===== config.mk =====
export PLATFORM = ihp-sg13g2
export DESIGN_NAME = pixel_packer
export DESIGN_NICKNAME = d
export VERILOG_FILES = /design/src/rtl/gpu_pkg.sv /design/src/rtl/sync_fifo.sv /design/src/rtl/pixel_packer.sv
export SDC_FILE = /design/constraint.sdc
export NUM_CORES = 1
export LEC_CHECK = 0
export BUFFER_PORTS_ARGS = -buffer_cell sg13g2_buf_4
export CORE_ASPECT_RATIO = 1.25
export CORE_MARGIN = 24
export CORE_UTILIZATION = 58
export DETAILED_ROUTE_END_ITERATION = 10
export GPL_TIMING_DRIVEN = 1
export PLACE_DENSITY = 0.85
export SYNTH_ARGS = -nofsm -noshare
export SYNTH_HDL_FRONTEND = slang
export SYNTH_HIERARCHICAL = 1
export SYNTH_SLANG_ARGS = --single-unit

===== constraint.sdc =====
create_clock -name clk -period 1.65 [get_ports clk]
set_clock_uncertainty 0.1 [all_clocks]
set_input_delay 0.0825 -clock clk [delete_from_list [all_inputs] [get_ports clk]]
set_output_delay 0.0825 -clock clk [all_outputs]
set_load 0.05 [all_outputs]

===== src/rtl/gpu_pkg.sv =====
`default_nettype none
// ============================================================================
// Module      : gpu_pkg
// Description : Shared constants for the pixel pipeline (packer and VGA
//               timing). Provides the default pixel word width, the default
//               pixel FIFO depth and the FIFO occupancy-width helper.
// Revision    : 1.0 - initial release
// ============================================================================
package gpu_pkg;

    localparam int DEFAULT_BITS_PER_PIXEL = 2;
    localparam int DEFAULT_FIFO_DEPTH     = 8;

    // An occupancy counter must represent 0..depth inclusive.
    function automatic int level_width(input int depth);
        return $clog2(depth) + 1;
    endfunction

    localparam int DEFAULT_LEVEL_WIDTH = level_width(DEFAULT_FIFO_DEPTH);

endpackage
`default_nettype wire


===== src/rtl/sync_fifo.sv =====
`default_nettype none
// ============================================================================
// Module      : sync_fifo
// Description : Single-clock show-ahead FIFO. The head word is presented on
//               rdata whenever the FIFO is non-empty (0 when empty). A push
//               into a full FIFO is accepted only when a pop happens in the
//               same cycle. Storage is not reset.
// Ports       : clk, rst (async, active-high), clear (sync flush),
//               push/wdata, pop, rdata, full, empty, level
// Revision    : 1.0 - initial release
// ============================================================================
module sync_fifo
    import gpu_pkg::*;
#(
    parameter int WIDTH = DEFAULT_BITS_PER_PIXEL,
    parameter int DEPTH = DEFAULT_FIFO_DEPTH
) (
    input  logic                          clk,
    input  logic                          rst,
    input  logic                          clear,
    input  logic                          push,
    input  logic [WIDTH-1:0]              wdata,
    input  logic                          pop,
    output logic [WIDTH-1:0]              rdata,
    output logic                          full,
    output logic                          empty,
    output logic [level_width(DEPTH)-1:0] level
);

    localparam int PW = $clog2(DEPTH);
    localparam int LW = level_width(DEPTH);

    logic [WIDTH-1:0] mem [DEPTH];
    logic [PW-1:0]    wr_ptr;
    logic [PW-1:0]    rd_ptr;
    logic [LW-1:0]    count;
    logic             do_push;
    logic             do_pop;

    assign full    = (count == LW'(DEPTH));
    assign empty   = (count == '0);
    assign do_pop  = pop & ~empty;
    // A same-cycle pop frees the slot, so a push on full is still accepted.
    assign do_push = push & (~full | do_pop);

    always_ff @(posedge clk or posedge rst) begin
        if (rst) begin
            wr_ptr <= '0;
            rd_ptr <= '0;
            count  <= '0;
        end else if (clear) begin
            wr_ptr <= '0;
            rd_ptr <= '0;
            count  <= '0;
        end else begin
            if (do_push) wr_ptr <= wr_ptr + PW'(1);
            if (do_pop)  rd_ptr <= rd_ptr + PW'(1);
            case ({do_push, do_pop})
                2'b10:   count <= count + LW'(1);
                2'b01:   count <= count - LW'(1);
                default: count <= count;
            endcase
        end
    end

    always_ff @(posedge clk) begin
        if (do_push && !clear) mem[wr_ptr] <= wdata;
    end

    assign rdata = empty ? '0 : mem[rd_ptr];
    assign level = count;

endmodule
`default_nettype wire


===== src/rtl/pixel_packer.sv =====
`default_nettype none
// ============================================================================
// Module      : pixel_packer
// Description : Packs the serial output_bit stream (qualified by valid_bit,
//               first bit = MSB) into BITS_PER_PIXEL-wide grayscale words and
//               buffers them in a show-ahead FIFO drained by a ready/valid
//               pop handshake. frame_start flushes packer, FIFO and status.
// Ports       : clk, rst (async, active-high), valid_bit, output_bit,
//               frame_start, pixel_ready -> pixel_valid, pixel_data,
//               fifo_full, level, overflow (sticky), underflow (sticky)
// Config      : PIXEL_PACKER_STATUS_EN - when defined, level / overflow /
//               underflow are live; otherwise they are tied to 0.
// Revision    : 1.0 - initial release
// ============================================================================
module pixel_packer
    import gpu_pkg::*;
#(
    parameter int BITS_PER_PIXEL = DEFAULT_BITS_PER_PIXEL,
    parameter int FIFO_DEPTH     = DEFAULT_FIFO_DEPTH
) (
    input  logic                               clk,
    input  logic                               rst,
    input  logic                               valid_bit,
    input  logic                               output_bit,
    input  logic                               frame_start,
    input  logic                               pixel_ready,
    output logic                               pixel_valid,
    output logic [BITS_PER_PIXEL-1:0]          pixel_data,
    output logic                               fifo_full,
    output logic [level_width(FIFO_DEPTH)-1:0] level,
    output logic                               overflow,
    output logic                               underflow
);

    localparam int LW = level_width(FIFO_DEPTH);

    logic [BITS_PER_PIXEL-1:0] word;
    logic                      complete;
    logic                      push;
    logic                      pop;
    logic                      full;
    logic                      empty;
    logic [LW-1:0]             fifo_level;

    generate
        if (BITS_PER_PIXEL == 1) begin : g_bpp_one
            assign word     = output_bit;
            assign complete = valid_bit;
        end else begin : g_bpp_multi
            localparam int CW = $clog2(BITS_PER_PIXEL);
            localparam logic [CW-1:0] LAST_BIT = CW'(BITS_PER_PIXEL - 1);

            logic [BITS_PER_PIXEL-2:0] shift_reg;
            logic [CW-1:0]             bit_cnt;

            assign word     = {shift_reg, output_bit};
            assign complete = valid_bit & (bit_cnt == LAST_BIT);

            always_ff @(posedge clk or posedge rst) begin
                if (rst) begin
                    shift_reg <= '0;
                    bit_cnt   <= '0;
                end else if (frame_start) begin
                    shift_reg <= '0;
                    bit_cnt   <= '0;
                end else if (valid_bit) begin
                    // Low bits of the assembled word are the shift state after this bit.
                    shift_reg <= word[BITS_PER_PIXEL-2:0];
                    bit_cnt   <= complete ? '0 : bit_cnt + CW'(1);
                end
            end
        end
    endgenerate

    // frame_start wins over a same-cycle bit or pop.
    assign push = complete & ~frame_start;
    assign pop  = pixel_ready & ~frame_start;

    sync_fifo #(
        .WIDTH (BITS_PER_PIXEL),
        .DEPTH (FIFO_DEPTH)
    ) u_fifo (
        .clk   (clk),
        .rst   (rst),
        .clear (frame_start),
        .push  (push),
        .wdata (word),
        .pop   (pop),
        .rdata (pixel_data),
        .full  (full),
        .empty (empty),
        .level (fifo_level)
    );

    assign pixel_valid = ~empty;
    assign fifo_full   = full;

`ifdef PIXEL_PACKER_STATUS_EN
    logic overflow_q;
    logic underflow_q;

    always_ff @(posedge clk or posedge rst) begin
        if (rst) begin
            overflow_q  <= 1'b0;
            underflow_q <= 1'b0;
        end else if (frame_start) begin
            overflow_q  <= 1'b0;
            underflow_q <= 1'b0;
        end else begin
            // Dropped push: full and no pop draining a slot this cycle.
            if (push && full && !(pop && !empty)) overflow_q  <= 1'b1;
            if (pop && empty)                      underflow_q <= 1'b1;
        end
    end

    assign level     = fifo_level;
    assign overflow  = overflow_q;
    assign underflow = underflow_q;
`else
    logic unused_level;
    assign unused_level = ^fifo_level;

    assign level     = '0;
    assign overflow  = 1'b0;
    assign underflow = 1'b0;
`endif

endmodule
`default_nettype wire


==> results of run 1 <==
Yosys cell counts:
library cell / n
nor3_1: 3
mux4_1: 4
mux2_1: 19
nor2_1: 14
nand2b_1: 5
or3_2: 2
buf_8: 2
or3_1: 2
buf_1: 8
tiehi: 1
a21oi_1: 8
nand4_1: 1
nand3_1: 4
a221oi_1: 1
dfrbpq_1: 28
inv_1: 9
tielo: 1
or4_1: 3
nor2b_2: 1
nor3_2: 2
xor2_1: 4
nor4_2: 2
o21ai_1: 3
and3_1: 1
nand2_1: 9
a21oi_2: 1
nor2b_1: 6
buf_2: 1
xnor2_1: 1
nand3b_1: 2
or2_1: 3
power breakdown:
part	internal, mW	switching (mW)
Combinational	0.0473	0.0544
Sequential	0.944	0.0103
Clock	0.112	0.136
Total	1.10	0.200
layout by cell type, fill, tap and decap left out, types with 3 or more instances in the layout:
master	n
or2_1	3
nand2b_1	5
dfrbpq_1	28
o21ai_1	3
xor2_1	4
or4_1	3
dlygate4sd3_1	3
tielo	6
nor2b_1	6
nand3_1	4
inv_1	9
buf_4	14
nor3_2	3
a21oi_1	8
buf_1	8
nand2_1	9
mux4_1	4
tiehi	16
mux2_1	19
nor2_1	13
routing by layer:
layer,GRT usage (%),vias to the layer above,share of wire [%]
Metal5,0,-,0
Metal4,0,0,3.8
Metal3,5.946,30,35
Metal2,14.27,510,61
Metal1,-,591,-
worst max-delay path by stage:
stage                              from                to  slack [ps]  cells after the start
floorplan           g_bpp_multi.bit_cnt  u_fifo/mem[1][0]         470                      7
global placement    g_bpp_multi.bit_cnt  u_fifo/mem[2][0]         310                      6
detailed placement  g_bpp_multi.bit_cnt  u_fifo/mem[2][1]         230                      6
CTS                           valid_bit  u_fifo/mem[2][1]          90                      8
global route                  valid_bit   u_fifo/level[3]         110                      9
finish                        valid_bit   u_fifo/level[3]         210                      9
critical path: stages:
cell and delay (ps):
dlygate4sd3_1 360, buf_4 100, nand2_1 60, nor2_2 130, buf_2 120, nand3b_1 140
nor2_1 160, mux2_1 190, and3_1 80
cell type report:
type | instances | share of cell area, %
clock buffer | 5 | 2.266
tie | 22 | 4.986
inverter | 9 | 1.530
sequential | 28 | 42.83
timing repair buffer | 21 | 7.705
multi-input combinational | 101 | 40.68
metrics by stage:
| step | cells | setup slack, ps |
|---|---|---|
| floorplan | 171 | 471.8 |
| detailed placement | 178 | 230.4 |
| finish | 186 | 212.0 |
| CTS | 186 | 85.46 |
| global placement | 178 | 309.4 |
| global route | 186 | 114.0 |
kinds of logic (layout without fill, tap and decap cells):
kind of cell	count (synthesis)	after routing	synth area share (%)
and+or+nand+nor	60	60	20.88
DFF	28	28	48.28
muxes	23	23	17.50
buffers and inverters	20	35	5.747
AOI/OAI and AO/OA	13	13	4.534
xor gates and xnor gates	5	5	2.554
other	2	22	0.5109
repair_timing:
| action | in CTS | in global routing |
|---|---|---|
| endpoints found under the hold margin | 2 | 0 |
| resized for setup | 0 | 2 |
| hold buffers | 3 | 0 |
| setup endpoints to repair | 0 | 5 |
| setup buffers | 0 | 0 |
==> impl_metrics.env, run 1 <==
export IMPL_wl_per_cell_um=24.55
export IMPL_largest_reg_flops=16
export IMPL_gp_congestion=0.4653
export IMPL_cts_sinks=28
export IMPL_synth_distinct_cells=31
export IMPL_drt_pre_antenna_iters=4
export IMPL_vias=1131
export IMPL_insertion_delay_ps=200
export IMPL_period_needed_ps=1438
export IMPL_peakVddDrop_uv=1876
export IMPL_post_synth_cell_area_avg_sq_um=18.82
export IMPL_hold_violations=0
export IMPL_antenna_found_initial=0
export IMPL_yosys_top_cells_area="dfrbpq_1 48%, mux2_1 12%, mux4_1 5.4%, nor2_1 3.6%, a21oi_1 2.6%"
export IMPL_synth_cell_area_sq_um=2841
export IMPL_fmax_mhz=695.4
export IMPL_die_area_sq_um=13960
export IMPL_portBuffers=9
export IMPL_synth_seq_cells=28
export IMPL_num_fill_cells=214
export IMPL_r2r_end="u_fifo/mem[2][1]"
export IMPL_cp_required_ps=1640
export IMPL_drc=0
export IMPL_synth_cells=151
export IMPL_slew_violations=0
export IMPL_worstPathMaxFanout=8
export IMPL_coreArea_sq_um=4717
export IMPL_numCtsBuffers=5
export IMPL_fp_dieH_um=126.3
export IMPL_grt_pass1_vias=1138
export IMPL_grt_overflow=0
export IMPL_ios=16
export IMPL_htreeDepth=2
export IMPL_final_area_sq_um=3202
export IMPL_clk_pin_slew_ps=50
export IMPL_finalPower_mw=1.304
export IMPL_crit_type="in -> reg"
export IMPL_clockRootBuffer="buf_4"
export IMPL_reg2reg_depth=5
export IMPL_seqCellArea_sq_um=1372
export IMPL_cts_buffer_depth=2
export IMPL_multi_input_area_sq_um=1303
export IMPL_maxCapViolCount=0
export IMPL_floorplan_initialDensity_pct=60.23
export IMPL_grt_total_usage_pct=4.777
export IMPL_slew_headroom_pct=87.47
export IMPL_p_leak_nw=113.2
export IMPL_avgViaCountPerCell=6.081
export IMPL_layout_nets=194
export IMPL_drtIter0Drc=70
export IMPL_dp_hpwl_um=3697
export IMPL_rrSetupSlack_ps=320
export IMPL_status="completed"
export IMPL_crit_path_start_kind="input port"
export IMPL_antenna_cells=0
export IMPL_wl_metal2_um=2783
export IMPL_power_density_nw_per_um2=407.1
export IMPL_tns_ps=0
export IMPL_die_x_um=110.6
export IMPL_dr_wl_metal4_um=175
export IMPL_worstSetupEndpointType="flop"
export IMPL_rows=20
export IMPL_worst_pin_slew_ps=314.1
export IMPL_top_register="u_fifo/mem"
export IMPL_grt_max_degree=9
export IMPL_worstHoldPathType="in -> async"
export IMPL_period_share_pct=87.15
export IMPL_yosysWarnings=4
export IMPL_taps=0
export IMPL_seq_area_frac_synth_pct=48.28
export IMPL_postPlaceCellArea_sq_um=3070
export IMPL_drv_fanout=0
export IMPL_cts_tree="done"
export IMPL_drive_gt1_share_pct=13.44
export IMPL_grt_pass1_wl_um=7286
export IMPL_wirelength_um=4567
export IMPL_dr_wl_metal3_um=1608
export IMPL_fin_util_pct=67.88
export IMPL_yosys_area_top_type="dfrbpq_1"
export IMPL_synth_top_area_share_pct=48.28
export IMPL_arrival_ps=1430
export IMPL_fin_hold_ws_ps=23.48
export IMPL_rsz0062_at_grt="false"
export IMPL_ant_nets=0
export IMPL_r2r_start="u_fifo/level[3]"
export IMPL_synthToLayoutAreaGrowth_pct=12.71
export IMPL_setup_viol=0
Note: power is estimated with default switching activity, not from simulation.
==> run 2, diff against run 1 <==
CORE_MARGIN = not set   (was 24)
CORE_UTILIZATION = 53   (was 58)
PLACE_DENSITY = 0.82   (was 0.85)
clock period = 1.3 ns   (was 1.65 ns; I/O delays follow)
==> run 2 against run 1 <==
  * Wire length down 7.3%
  * Die area is 16% lower
  * Global-route usage increased by 0.67 points
  * Non-clock buffer count grew 5
  * Utilization shrank 4.4 points
  * Critical path type is now reg -> reg
  * Critical endpoint is now u_fifo/mem[6][0]
==> impl_metrics.env, run 2 (synthesis results as in run 1) <==
export IMPL_status="completed"
export IMPL_fin_util_pct=63.46
export IMPL_dr_wl_metal4_um=167
export IMPL_worstSetupEndpointType="flop"
export IMPL_grt_pass1_wl_um=7070
export IMPL_clockRootBuffer="buf_4"
export IMPL_antenna_cells=0
export IMPL_comb_power_share_pct=7.9
export IMPL_rows=21
export IMPL_fmax_mhz=791.7
export IMPL_portBuffers=9
export IMPL_gp_congestion=0.5547
export IMPL_fp_dieH_um=116.9
export IMPL_insertion_delay_ps=200
export IMPL_cts_sinks=28
export IMPL_power_frac_seq_pct=72.9
export IMPL_grt_total_usage_pct=5.445
export IMPL_worstHoldPathType="in -> reg"
export IMPL_ios=16
export IMPL_cp_required_ps=1280
export IMPL_wl_per_cell_um=22.16
export IMPL_crit_type="reg -> reg"
export IMPL_dr_wl_metal3_um=1819
export IMPL_worst_pin_slew_ps=185.7
export IMPL_p_sw_share_pct=15.45
export IMPL_routed_top_layer="Metal5"
export IMPL_clkPwrFrac_pct=19.2
export IMPL_drtIter0Drc=54
export IMPL_grt_overflow=0
export IMPL_setup_slack_ps=36.88
export IMPL_hold_violations=0
export IMPL_crit_path_start_kind="flop"
export IMPL_cts_buffer_depth=2
export IMPL_avgViaCountPerCell=5.921
export IMPL_floorplan_initialDensity_pct=55.24
export IMPL_num_fill_cells=246
export IMPL_grt_pass1_vias=1189
export IMPL_worstPathMaxFanout=5
export IMPL_p_switching_mw=0.2568
export IMPL_die_x_um=100.5
export IMPL_drv_fanout=0
export IMPL_top_register="u_fifo/mem"
export IMPL_maxCapViolCount=0
export IMPL_p_int_mw=1.405
export IMPL_drc=0
export IMPL_slew_headroom_pct=92.59
export IMPL_tns_ps=0
export IMPL_finalPower_mw=1.662
export IMPL_cts_tree="done"
export IMPL_grt_max_degree=9
export IMPL_place_inst=180
export IMPL_dpl_worst_slack_ps=60.11
export IMPL_largest_reg_flops=16
export IMPL_clk_pin_slew_ps=50
export IMPL_htreeDepth=2
export IMPL_taps=0
export IMPL_period_needed_ps=1263
export IMPL_synthToLayoutAreaGrowth_pct=14.88
export IMPL_drt_pre_antenna_iters=4
export IMPL_dp_hpwl_um=3253
export IMPL_peakVddDrop_uv=6780
export IMPL_slew_violations=0
export IMPL_power_density_nw_per_um2=509.1
export IMPL_die_area_sq_um=11740
export IMPL_layout_nets=199
export IMPL_p_leak_nw=136.6
export IMPL_wl_metal2_um=2240
export IMPL_period_share_pct=97.16
export IMPL_layout_common_cells="25 x dfrbpq_1, 19 x mux2_1, 16 x tiehi"
export IMPL_wirelength_um=4232
export IMPL_drive_gt1_share_pct=16.23
export IMPL_antenna_found_initial=0
export IMPL_ant_nets=0
export IMPL_vias=1131
export IMPL_setup_viol=0
export IMPL_numCtsBuffers=5
export IMPL_coreArea_sq_um=5144
export IMPL_instances_no_fill=191
export IMPL_arrival_ps=1240
export IMPL_layout_commonest_cell="dfrbpq_1"
==> run 2: cell count changes in the layout (fill, tap and decap cells not counted) <==
cell	previous run	this run
buf_2	1	4
dfrbpq_1	28	25
dfrbpq_2	0	3
dlygate4sd3_1	3	5
nor2_1	13	12
nor2_2	1	2
nor3_1	2	3
nor3_2	3	2
==> run 2: through the flow <==
step	cell area, sq um	hold slack, ps
finish	3264	73.89
global route	3264	75.59
CTS	3224	1.837
detailed placement	3084	157.7
global placement	3084	153.8
floorplan	2987	14.90
==> run 2: power groups by stage <==
stage	Combinational [mW]	Sequential [mW]	Clock, mW
finish	0.131	1.21	0.319
global placement	0.118	1.23	0
floorplan	0.0946	1.22	0
detailed placement	0.119	1.23	0
CTS	0.127	1.21	0.328
global route	0.144	1.21	0.361
==> run 2: what timing repair did <==
action                                 in CTS  in global routing
setup endpoints to repair                   2                 11
resized for setup                           1                  7
setup buffers                               0                  1
cloned                                      0                  0
hold buffers                                4                  1
pin swaps                                   0                  2
endpoints found under the hold margin       4                  1
==> run 2: cell type report <==
type / count / area, sq um / share of cell area (%)
Inverter: 9 / 48.99 / 1.501
Sequential cell: 28 / 1377 / 42.19
Tie cell: 22 / 159.7 / 4.892
Timing Repair Buffer: 26 / 306.6 / 9.394
Multi-Input combinational cell: 101 / 1299 / 39.80
Clock buffer: 5 / 72.58 / 2.223
==> run 2: routing by layer <==
metal,up-vias,track usage [%]
Metal5,-,0
Metal4,2,0.3177
Metal3,27,8.063
Metal2,502,13.94
Metal1,600,-
==> run 2: worst paths after layout <==
| check | to | depth (start not counted) | slack, ps | from |
|---|---|---|---|---|
| min reg2reg | g_bpp_multi.shift_reg | 2 | 220 | g_bpp_multi.shift_reg |
| min | g_bpp_multi.shift_reg | 3 | 70 | frame_start |
| max | u_fifo/mem[6][0] | 5 | 40 | u_fifo/level[1] |
| min in group asynchronous | g_bpp_multi.bit_cnt | 3 | 370 | rst |
| max reg2reg | u_fifo/mem[6][0] | 5 | 40 | u_fifo/level[1] |
| max in group asynchronous | u_fifo/rd_ptr[1] | 4 | 410 | rst |
==> run 2: critical path, cell delays in order, from the launching register on <==
cell and delay (ps):
dfrbpq_1 230, or2_1 160, nor4_2 210, buf_2 150, or3_1 120, mux2_1 170
